$ cat src/rtl/paddle_position.sv
// rtl/paddle_position.sv - paddle centre integrator with hold-to-accelerate, playfield clamp and recenter handshake
module paddle_position #(
    parameter int WIDTH      = 17,
    parameter int CENTER     = 64,
    parameter int FAST_AFTER = 8,
    parameter int FAST_STEP  = 2
) (
    input  logic       clk,
    input  logic       rst,
    input  logic       tick,
    input  logic [2:0] dx,
    input  logic       recenter_req,
    output logic [6:0] actual_pos,
    output logic       moving,
    output logic       recentering,
    output logic       recenter_done,
    output logic       at_min,
    output logic       at_max
);

    localparam int MIN_P = WIDTH / 2;
    localparam int MAX_P = 127 - WIDTH / 2;
    localparam int RW    = $clog2(FAST_AFTER + 1);

    localparam logic [6:0]        MIN_POS  = 7'(MIN_P);
    localparam logic [6:0]        MAX_POS  = 7'(MAX_P);
    localparam logic [6:0]        CTR_POS  = 7'(CENTER);
    localparam logic signed [8:0] MIN9     = 9'(MIN_P);
    localparam logic signed [8:0] MAX9     = 9'(MAX_P);
    localparam logic [RW-1:0]     RUN_MAX  = RW'(FAST_AFTER);
    localparam logic [RW-1:0]     RUN_ONE  = RW'(1);
    localparam logic [2:0]        FAST_MAG = 3'(FAST_STEP);

    typedef enum logic [1:0] {
        S_IDLE,
        S_SLOW,
        S_FAST,
        S_RECENTER
    } state_t;

    state_t          state_q, state_d;
    logic [6:0]      pos_q, pos_d;
    logic            dir_q, dir_d;
    logic [RW-1:0]   run_cnt_q, run_cnt_d;
    logic            moving_q, moving_d;
    logic            recentering_q, recentering_d;
    logic            done_q, done_d;

    logic            dx_pos, dx_neg, dx_valid, blocked, same_dir;
    logic            step_neg;
    logic [2:0]      step_mag;
    logic signed [8:0] pos9, mag9, sum9;
    logic [6:0]      next_pos;
    logic [RW-1:0]   run_inc;

    // Only exact +1 / -1 requests move the paddle; dir_q=1 means negative.
    always_comb begin
        dx_pos   = (dx == 3'b001);
        dx_neg   = (dx == 3'b111);
        dx_valid = dx_pos | dx_neg;
        blocked  = (dx_neg && pos_q == MIN_POS) || (dx_pos && pos_q == MAX_POS);
        same_dir = (state_q == S_SLOW || state_q == S_FAST) && (dx_neg == dir_q);
        run_inc  = (run_cnt_q == RUN_MAX) ? RUN_MAX : run_cnt_q + RUN_ONE;
    end

    always_comb begin
        step_neg = dx_neg;
        step_mag = 3'd1;
        if (state_q == S_RECENTER) begin
            step_neg = (pos_q > CTR_POS);
        end else if (state_q == S_FAST && same_dir) begin
            step_mag = FAST_MAG;
        end
    end

    // Signed 9-bit sum so a step past either edge clamps instead of wrapping.
    always_comb begin
        pos9 = $signed({2'b00, pos_q});
        mag9 = $signed({6'b000000, step_mag});
        sum9 = step_neg ? (pos9 - mag9) : (pos9 + mag9);
        if (sum9 < MIN9) begin
            next_pos = MIN_POS;
        end else if (sum9 > MAX9) begin
            next_pos = MAX_POS;
        end else begin
            next_pos = sum9[6:0];
        end
    end

    always_comb begin
        state_d   = state_q;
        pos_d     = pos_q;
        dir_d     = dir_q;
        run_cnt_d = run_cnt_q;
        done_d    = 1'b0;
        case (state_q)
            S_RECENTER: begin
                if (pos_q == CTR_POS) begin
                    state_d = S_IDLE;
                    done_d  = 1'b1;
                end else if (tick) begin
                    pos_d = next_pos;
                end
            end
            default: begin
                if (recenter_req) begin
                    // A coincident tick is deliberately dropped.
                    state_d   = S_RECENTER;
                    run_cnt_d = '0;
                end else if (tick) begin
                    if (!dx_valid || blocked) begin
                        state_d   = S_IDLE;
                        run_cnt_d = '0;
                    end else if (state_q == S_IDLE || !same_dir) begin
                        pos_d     = next_pos;
                        dir_d     = dx_neg;
                        run_cnt_d = RUN_ONE;
                        state_d   = S_SLOW;
                    end else if (state_q == S_SLOW) begin
                        pos_d     = next_pos;
                        run_cnt_d = run_inc;
                        if (run_inc == RUN_MAX) begin
                            state_d = S_FAST;
                        end
                    end else begin
                        pos_d     = next_pos;
                        run_cnt_d = run_inc;
                    end
                end
            end
        endcase
        moving_d      = (state_d == S_SLOW) || (state_d == S_FAST);
        recentering_d = (state_d == S_RECENTER);
    end

    always_ff @(posedge clk) begin
        if (rst) begin
            state_q       <= S_IDLE;
            pos_q         <= CTR_POS;
            dir_q         <= 1'b0;
            run_cnt_q     <= '0;
            moving_q      <= 1'b0;
            recentering_q <= 1'b0;
            done_q        <= 1'b0;
        end else begin
            state_q       <= state_d;
            pos_q         <= pos_d;
            dir_q         <= dir_d;
            run_cnt_q     <= run_cnt_d;
            moving_q      <= moving_d;
            recentering_q <= recentering_d;
            done_q        <= done_d;
        end
    end

    assign actual_pos    = pos_q;
    assign moving        = moving_q;
    assign recentering   = recentering_q;
    assign recenter_done = done_q;
    assign at_min        = (pos_q == MIN_POS);
    assign at_max        = (pos_q == MAX_POS);

endmodule

$ cat config.mk
export PLATFORM = asap7
export DESIGN_NAME = paddle_position
export DESIGN_NICKNAME = d
export VERILOG_FILES = /design/src/rtl/paddle_position.sv
export SDC_FILE = /design/constraint.sdc
export NUM_CORES = 1
export LEC_CHECK = 0
export ABC_CLOCK_PERIOD_IN_PS = 490
export BUFFER_PORTS_ARGS = -buffer_cell BUFx2_ASAP7_75t_R
export CAP_MARGIN = 0
export CORE_MARGIN = 2
export CORE_UTILIZATION = 55
export CORNER = BC
export CTS_CLUSTER_SIZE = 8
export DETAILED_ROUTE_END_ITERATION = 7
export GPL_TIMING_DRIVEN = 0
export HOLD_SLACK_MARGIN = 2.0
export PLACE_DENSITY = 0.76
export RECOVER_POWER = 50
export SETUP_SLACK_MARGIN = 15.0
export SLEW_MARGIN = 25
export SYNTH_ARGS = -nofsm -noshare
export SYNTH_HDL_FRONTEND = slang
export SYNTH_SLANG_ARGS = --single-unit
$ cat constraint.sdc
# times in ps, capacitances in fF
create_clock -name clk -period 490 [get_ports clk]
set_input_delay 49 -clock clk [delete_from_list [all_inputs] [get_ports clk]]
set_output_delay 49 -clock clk [all_outputs]
set_load 5 [all_outputs]
-- After elaboration in Yosys (flattened, before gate mapping)
Cells that the tools add are included.
- flip-flop bits (word level): 17
- bits in latches: 0
- memory bits (writable): 0
- ROM bits: 0
- bits of input ports: 7
- logic and storage cells: 77
- memories kept: 0
- add/subtract/negate cells: 3
- multipliers: 0
- divide/modulo/power cells: 0
- order comparisons: 3
- eq/ne operators: 17
- shift-type cells: 0
- multiplexer cells: 26
- bitwise operators: 4
- reductions and logical operators: 17
- operators with widths (operator ; number):
    $mux 7 ; 8
    $mux 2 ; 10
    $mux 4 ; 5
    $eq 7x7->1 const B ; 2
    $gt 9x8->1 const B ; 1
    $lt 9x5->1 const B ; 1
    $mux 9 ; 1
    $add 7x3->8 ; 1
    $eq 2x2->1 const B ; 4
    $eq 4x4->1 const B ; 2
    $sub 7x3->8 ; 1
    $eq 7x4->1 const B ; 1
    $gt 7x7->1 const B ; 1
    $logic_or 1x1->1 ; 5
    $reduce_and 5->1 ; 1
    $add 4x1->4 const B ; 1
    $eq 2x1->1 const B ; 2
    $logic_and 1x1->1 ; 4
    $ne 2x2->1 const B ; 2
    $reduce_and 4->1 ; 1
    $eq 3x1->1 const B ; 1
    $eq 3x3->1 const B ; 1
    $not 1->1 ; 3
    $logic_not 1->1 ; 2
    8 further kinds ; 9

-- Logic depth before layout (Yosys ltp)
Gate-level depths: netlist (run 1).
- depth after elaboration: 15
- depth in mapped cells: 10
- mapped depth without buffers: 8

-- Worst setup path before layout (run 1)
No wires, ideal clock.
- kind: register -> register
- start point: register state_q[0]
- end point: register pos_q[2] (netlist: actual_pos[2])
- data arrival time: 246.9 ps
- data required time: 474.7 ps
- slack: 227.8 ps
- stages on the path, launching flop included: 9
- path buffers: 0
- clock period less this slack: 262.2 ps
- cells stage by stage: DFFHQNx1 > INVx1 > OR5x1 > AO32x2 > OR4x2 > OA211x2 > NOR3x1 > AO221x1 > AO32x2
- word-level cells in the longest chain between the ends: 15
- ends and longest elaborated chain (element ; RTL line ; source):
    start, declared ; 41 ; state_t state_q, state_d;
    start signal, assigned ; 146 ; state_q <= state_d;
    $eq 2x1->1 / $eq 2x2->1 (equally long branches) ; 62, 71 ;
    $logic_or 1x1->1 ; 62 ; same_dir = (state_q == S_SLOW || state_q == S_FAST) && (dx_neg == dir_q);
    $logic_and 1x1->1 ; 62 ;
    $logic_and 1x1->1 ; 71 ; end else if (state_q == S_FAST && same_dir) begin
    $mux 2 ; 71 ;
    $mux 2 ; 69 ; if (state_q == S_RECENTER) begin
    $add 7x3->8 / $sub 7x3->8 (equally long branches) ; 80 ; sum9 = step_neg ? (pos9 - mag9) : (pos9 + mag9);
    $mux 9 ; 80 ;
    $gt 9x8->1 ; 83 ; end else if (sum9 > MAX9) begin
    $mux 7 ; 83 ;
    $mux 7 ; 81 ; if (sum9 < MIN9) begin
    $mux 7 ; 111 ; if (!dx_valid || blocked) begin
    $mux 7 ; 110 ; end else if (tick) begin
    $mux 7 ; 106 ; if (recenter_req) begin
    $mux 7 ; 96 ; case (state_q)
    end signal, assigned ; 147 ; pos_q <= pos_d;
    end, declared ; 42 ; logic [6:0] pos_q, pos_d;
Several ways; a longest one is shown, not always the timed one. The select of a mux whose other input is x is not followed.
A chain may end at the register's enable or synchronous reset.

-- Worst setup path after layout (run 1)
- start point: register pos_q[5] (netlist: actual_pos[5])
- end point: register pos_q[2] (netlist: actual_pos[2])
- word-level cells in the longest chain between the ends: 10
- ends and longest elaborated chain (element ; RTL line ; source):
    $gt 7x7->1 ; 70 ; step_neg = (pos_q > CTR_POS);
    $mux 1 ; 69 ;
    $mux 9 ; 80 ;
    $gt 9x8->1 ; 83 ;
    $mux 7 ; 83 ;
    $mux 7 ; 81 ;
    $mux 7 ; 111 ;
    $mux 7 ; 110 ;
    $mux 7 ; 106 ;
    $mux 7 ; 96 ;
Several ways; a longest one is shown, not always the timed one. The select of a mux whose other input is x is not followed.

==> impl_metrics.ini, run 1 <==
[run_status]
status = finished, final reports clean

[final_layout]
final_core_util = 0.6459
drive_above_1_share = 0.3565
fill_cells = 229
diodes = 0
multi_input_area_um2 = 15.05
nNetsFinal = 224
syn_to_final_growth_pct = 11.77
seq_area_um2 = 4.957

[synthesis]
synth_seq_cells = 17
synth_nets = 203
yosysSeqAreaShare = 0.2186
synthTopCellsByArea = DFFHQNx1 22%, AO21x1 5.0%, NOR2x1 5.0%
synth-compound-area-share = 0.2617
synth_warnings = 1
yosys.area.top_type = DFFHQNx1
synth_top_cell_area_share = 0.2186
synth-xor-area-share = 0.04244
synthFlopType = DFFHQNx1
syn_area_um2 = 22.67
ys_types = 37
syn_avg_cell_area_um2 = 0.1157
yosys.area_share.adder = 0
synth_comb_area_leader = simple AND/OR/NAND/NOR gates
async_reset_ff_frac = 0
postSynthCellCount = 196
yosys-top-cells-count = 20 x INVx1, 17 x DFFHQNx1, 13 x AO21x1, 13 x NOR2x1, 12 x NAND2x1
synth-simple-area-share = 0.3601
synth.most_common_cell = INVx1

[cts]
clk_pin_slew_ps = 23
cts_tree = done
cts_made_buffers = 3
clock_sinks = 17
cts_buffer_depth = 2
cts_setup_buffers = 0
hold_buffers = 0
cts_root_buf = BUFx2
post_cts_resized = 0
h-tree-depth = 1
clkLatencyLatePin_ps = 33

[sta]
slew_headroom = 0.8745
period_needed_ps = 278.2
period_share = 0.5677
fin_setup_tns_ps = 0
tightest_slew_ps = 40.15
fmax_ghz = 3.595
finalHoldViolCount = 0
skew_ps = 2.591
rsz0062_at_grt = false
setup_ws_ps = 211.8
drv_slew = 0
setup_viol = 0

[placed_design]
dp_hpwl_um = 377.3
place.gp.congestion = 0.5167
port_buffers = 16
place_ws_ps = 205.3

[grt]
grt_pass1_wl_um = 777
grt_usage = 0.05285
grt_pass1_vias = 1719
grt_max_degree = 11
overflow = 0

[flow_run]
cap_violations = 0

[critical_path]
path_max_fanout = 10
crit_family = compound AO/OA/AOI/OAI gates
endpoint_kind = flip-flop
cp_num_buf_inv = 3
slowest_delay_ps = 37
cp.required_ps = 518
path_class = reg -> reg
crit_chain = BUFx2 > OR2x2 > OR5x1 > AO32x1 > AND4x1 > AO21x1 > BUFx6f > INVx1 > AO221x1 > AO32x2
cp.arrival_ps = 306
r2r_start = actual_pos[5]
startpoint = actual_pos[5]
cpMaxStageDelayCell = DFFHQNx1
cp-start-kind = flip-flop

[detailed_routing]
wire_per_inst_um = 1.748
via_per_inst = 7.008
firstDrtPassIters = 3
remaining_drc_errors = 0
num_vias = 1836
drt-initial-drc-count = 47
routed_wl_um = 458
dr_wl_m4_um = 54
ant_nets = 0
m2_length_um = 168
dr_wl_m3_um = 223

[die]
die_area_um2 = 108.6
die_h_um = 10.42
die_w_um = 10.42
initial_utilization = 0.5779
pin_count = 19
core_um2 = 39.23
row_count = 23

[power]
power_leakage_nw = 17.29
p_per_area_nw_per_um2 = 6460
vdd_drop_max_mv = 2.190

[worst_hold_path]
holdCritPathClass = in -> reg
hold_start = rst
[metrics by stage]
step	hold slack [ps]	instance area [um2]	power, mW	std cells
floorplan	44.37	22.67	0.1191	196
global placement	45.11	25.18	0.1272	258
detailed placement	46.31	25.18	0.1282	258
CTS	28.12	25.63	0.1656	262
global route	28.64	25.34	0.1681	262
finish	28.44	25.34	0.1637	262
[layout make-up]
class	instances	share of cell area
multi-input cells	142	0.5938
flip-flops and latches	17	0.1956
plain buffers	14	0.05351
well taps	46	0.05293
repair buffers	16	0.04603
inverters	23	0.04028
clock buffers	4	0.01784
[metal layers]
layer	global-route usage	share of wire	up-vias
M7	0	0	-
M6	0	0	0
M5	0.01849	0.024	0
M4	0.01541	0.12	10
M3	0.1034	0.49	108
M2	0.1182	0.37	984
M1	-	-	734
[state kept, by name, indices dropped and copies added, names as in the netlist]
register and count:
recenter_done 1, run_cnt_q 4, recentering 1, dir_q 1
moving 1, state_q 2, actual_pos 7
[power by group]
part           internal [mW]  leakage, nW  switching [mW]
clock network         0.0220        0.359          0.0171
logic                 0.0289         14.2          0.0374
registers             0.0567         2.74         0.00151
[path summary, 6_finish.rpt]
kind,depth (start not counted),slack [ps],end
max,10,212,actual_pos[2]
min,2,28,run_cnt_q[1]
max reg2reg,10,212,actual_pos[2]
min reg2reg,2,47,run_cnt_q[3]
[cell usage in the layout, fill, tap and decap left out]
cell type  Yosys  layout
BUFx2          4      28
INVx1         20      22
DFFHQNx1      17      17
NOR2x1        13      13
AO21x1        13      13
NAND2x1       12      12
OR2x2         10      10
OR3x1         10      10
AND3x1         9       9
AND2x2         8       8
AOI21x1        7       7
AND4x1         5       6
OAI21x1        6       6
OR5x1          5       5
OA21x2         5       5
OA211x2        5       5
BUFx6f         7       4
OR4x1          4       4
XNOR2x2        4       4
AO221x1        4       4
AO32x2         3       3
NOR3x1         3       3
OAI22x1        3       3
AO32x1         2       2
XOR2x2         2       2
INVx2          3       1
BUFx4f         1       1
AND3x2         1       1
AO21x2         1       1
NAND2x2        1       1
AO31x2         1       1
OR4x2          1       1
NAND3x1        1       1
AND5x1         1       1
AOI221x1       1       1
BUFx12         0       1
[worst register-to-register path, delay by kind of cell (launching register included)]
| family | cells | stage delay [ps] |
|---|---|---|
| AOI/OAI and AO/OA | 4 | 95 |
| and+or+nand+nor | 3 | 87 |
| buffers and inverters | 3 | 54 |
| DFF | 1 | 37 |
[cell families (layout without fill, tap and decap cells)]
logic type / count (synthesis) / count (layout)
AO/OA/AOI/OAI: 51 / 51
XOR/XNOR: 6 / 6
AND/OR/NAND/NOR: 85 / 85
flip-flops: 17 / 17
buffers and inverters: 37 / 57
No activity file was read; power rests on OpenSTA's default activity.
==> run 2: changes to the inputs <==
--- a/config.mk
+++ b/config.mk
@@ -5,7 +5,7 @@
 export SDC_FILE = /design/constraint.sdc
 export NUM_CORES = 1
 export LEC_CHECK = 0
-export ABC_CLOCK_PERIOD_IN_PS = 490
+export ABC_CLOCK_PERIOD_IN_PS = 291
 export BUFFER_PORTS_ARGS = -buffer_cell BUFx2_ASAP7_75t_R
 export CAP_MARGIN = 0
 export CORE_MARGIN = 2
==> constraint.sdc (replaced) <==
# times in ps, capacitances in fF
create_clock -name clk -period 291 [get_ports clk]
set_input_delay 29.1 -clock clk [delete_from_list [all_inputs] [get_ports clk]]
set_output_delay 29.1 -clock clk [all_outputs]
set_load 5 [all_outputs]
==> impl_metrics.ini, run 2 (synthesis gave the netlist of run 1 again) <==
[detailed_routing]
via_per_inst = 7.083
remaining_drc_errors = 0
drt-initial-drc-count = 55
ant_nets = 0
num_vias = 1870
wire_per_inst_um = 1.735
routed_wl_um = 458
firstDrtPassIters = 2

[power]
power_leakage_nw = 17.53
vdd_drop_max_mv = 3.689
switchingPower_mw = 0.09432
p_int_mw = 0.1827
power.share.combinational = 0.409
switching_share = 0.3405
power.share.clock = 0.237
p_per_area_nw_per_um2 = 10840
p_seq_frac = 0.354

[final_layout]
final_cell_mix = 28 x BUFx2, 22 x INVx1, 16 x DFFHQNx1
syn_to_final_growth_pct = 12.67
largest_register_ffs = 7
drive_above_1_share = 0.3716
diodes = 0
final_common_cell = BUFx2
nNetsFinal = 226

[die]
initial_utilization = 0.5779
pin_count = 19
die_h_um = 10.42
row_count = 23
die_w_um = 10.42
core_um2 = 39.23
die_area_um2 = 108.6

[cts]
cts_buffer_depth = 2
cts_root_buf = BUFx2
cts_made_buffers = 3
h-tree-depth = 1
clock_sinks = 17
clkLatencyLatePin_ps = 33
cts_tree = done
hold_buffers = 0
clk_pin_slew_ps = 23

[critical_path]
cp-start-kind = flip-flop
timing.rr.end = actual_pos[2]
endpoint_kind = flip-flop
r2r_start = actual_pos[5]
cp.required_ps = 318
reg2reg_slack_ps = 16
reg2regPathDepth = 10
path_class = reg -> reg
path_max_fanout = 10
cp.arrival_ps = 302

[worst_hold_path]
worstHoldPathCells = 2
hold_path_end = run_cnt_q[1]
hold_start = rst
holdCritPathClass = in -> reg

[sta]
fmax_ghz = 3.642
skew_ps = 2.633
setup_viol = 0
slew_headroom = 0.8789
period_share = 0.9435
setup_ws_ps = 16.45
drv_slew = 0
period_needed_ps = 274.6
fin_setup_tns_ps = 0
rsz0062_at_grt = false
tightest_slew_ps = 38.76
finalHoldViolCount = 0

[placed_design]
port_buffers = 16
place.gp.congestion = 0.5167
place_ws_ps = 14.19
dp_hpwl_um = 377.3

[grt]
grt_pass1_vias = 1719
grt_pass1_wl_um = 777
grt_max_degree = 11
overflow = 0
grt_usage = 0.05285

[flow_run]
cap_violations = 0

[run_status]
status = finished, final reports clean
[run 2: changes by cell type in the layout (fill, tap and decap cells not counted), sizes merged]
cell | before | now
BUF | 34 | 36
[run 2: what timing repair did]
action	4_1_cts	5_1_grt
endpoints found under the hold margin	0	0
endpoints found under the setup margin	1	2
gates resized for setup	1	0
setup buffers	0	2
pin swaps	0	0
[run 2: cell type report]
class / instances / area (um2)
well taps: 46 / 1.341
inverters: 23 / 1.021
plain buffers: 14 / 1.356
flip-flops and latches: 17 / 4.972
clock buffers: 4 / 0.4520
fillers: 225 / 13.69
multi-input cells: 142 / 15.06
repair buffers: 18 / 1.341
[run 2: routing by layer]
layer / vias to the layer above / global-route usage / routed length (um)
M7: - / 0 / 0
M6: 0 / 0 / 0
M5: 0 / 0.01849 / 12
M4: 14 / 0.01541 / 53
M3: 128 / 0.1034 / 224
M2: 990 / 0.1182 / 168
M1: 738 / - / -
[run 2: stage by stage]
step                      power (mW)  cells  area, um2    util  hold slack (ps)
final                         0.2770    264      25.54  0.6511            8.927
after global placement        0.2142    258      25.18  0.6418            45.11
after global routing          0.2847    264      25.54  0.6511            8.823
after CTS                     0.2789    262      25.65  0.6537            8.221
after detailed placement      0.2158    258      25.18  0.6418            46.31
after floorplan               0.2005    196      22.67       -            43.85
[run 2: how the worst max path moves through the flow]
stage	start	end	slack, ps	depth (start not counted)
4_1_cts	state_q[0]	actual_pos[2]	20	8
3_5_place_dp	state_q[0]	actual_pos[2]	14	8
6_report	actual_pos[5]	actual_pos[2]	16	10
2_1_floorplan	state_q[0]	actual_pos[2]	29	8
3_3_place_gp	state_q[0]	actual_pos[2]	14	8
5_1_grt	actual_pos[5]	actual_pos[2]	10	10
[run 2: worst max-delay path: stages (launching register included)]
cell      delay, ps
DFFHQNx1         37
BUFx2            24
OR2x2            24
OR5x1            36
AO32x1           30
AND4x2           22
AO21x1           19
BUFx6f           16
INVx1            13
AO221x1          22
AO32x2           21
[run 2: power groups by stage]
stage | registers, mW | logic (mW) | clock network (mW)
6_report | 0.0981 | 0.113 | 0.0656
5_1_grt | 0.0984 | 0.118 | 0.0685
4_1_cts | 0.0987 | 0.114 | 0.0665
3_5_place_dp | 0.102 | 0.114 | 0
3_3_place_gp | 0.102 | 0.112 | 0
2_1_floorplan | 0.102 | 0.0988 | 0
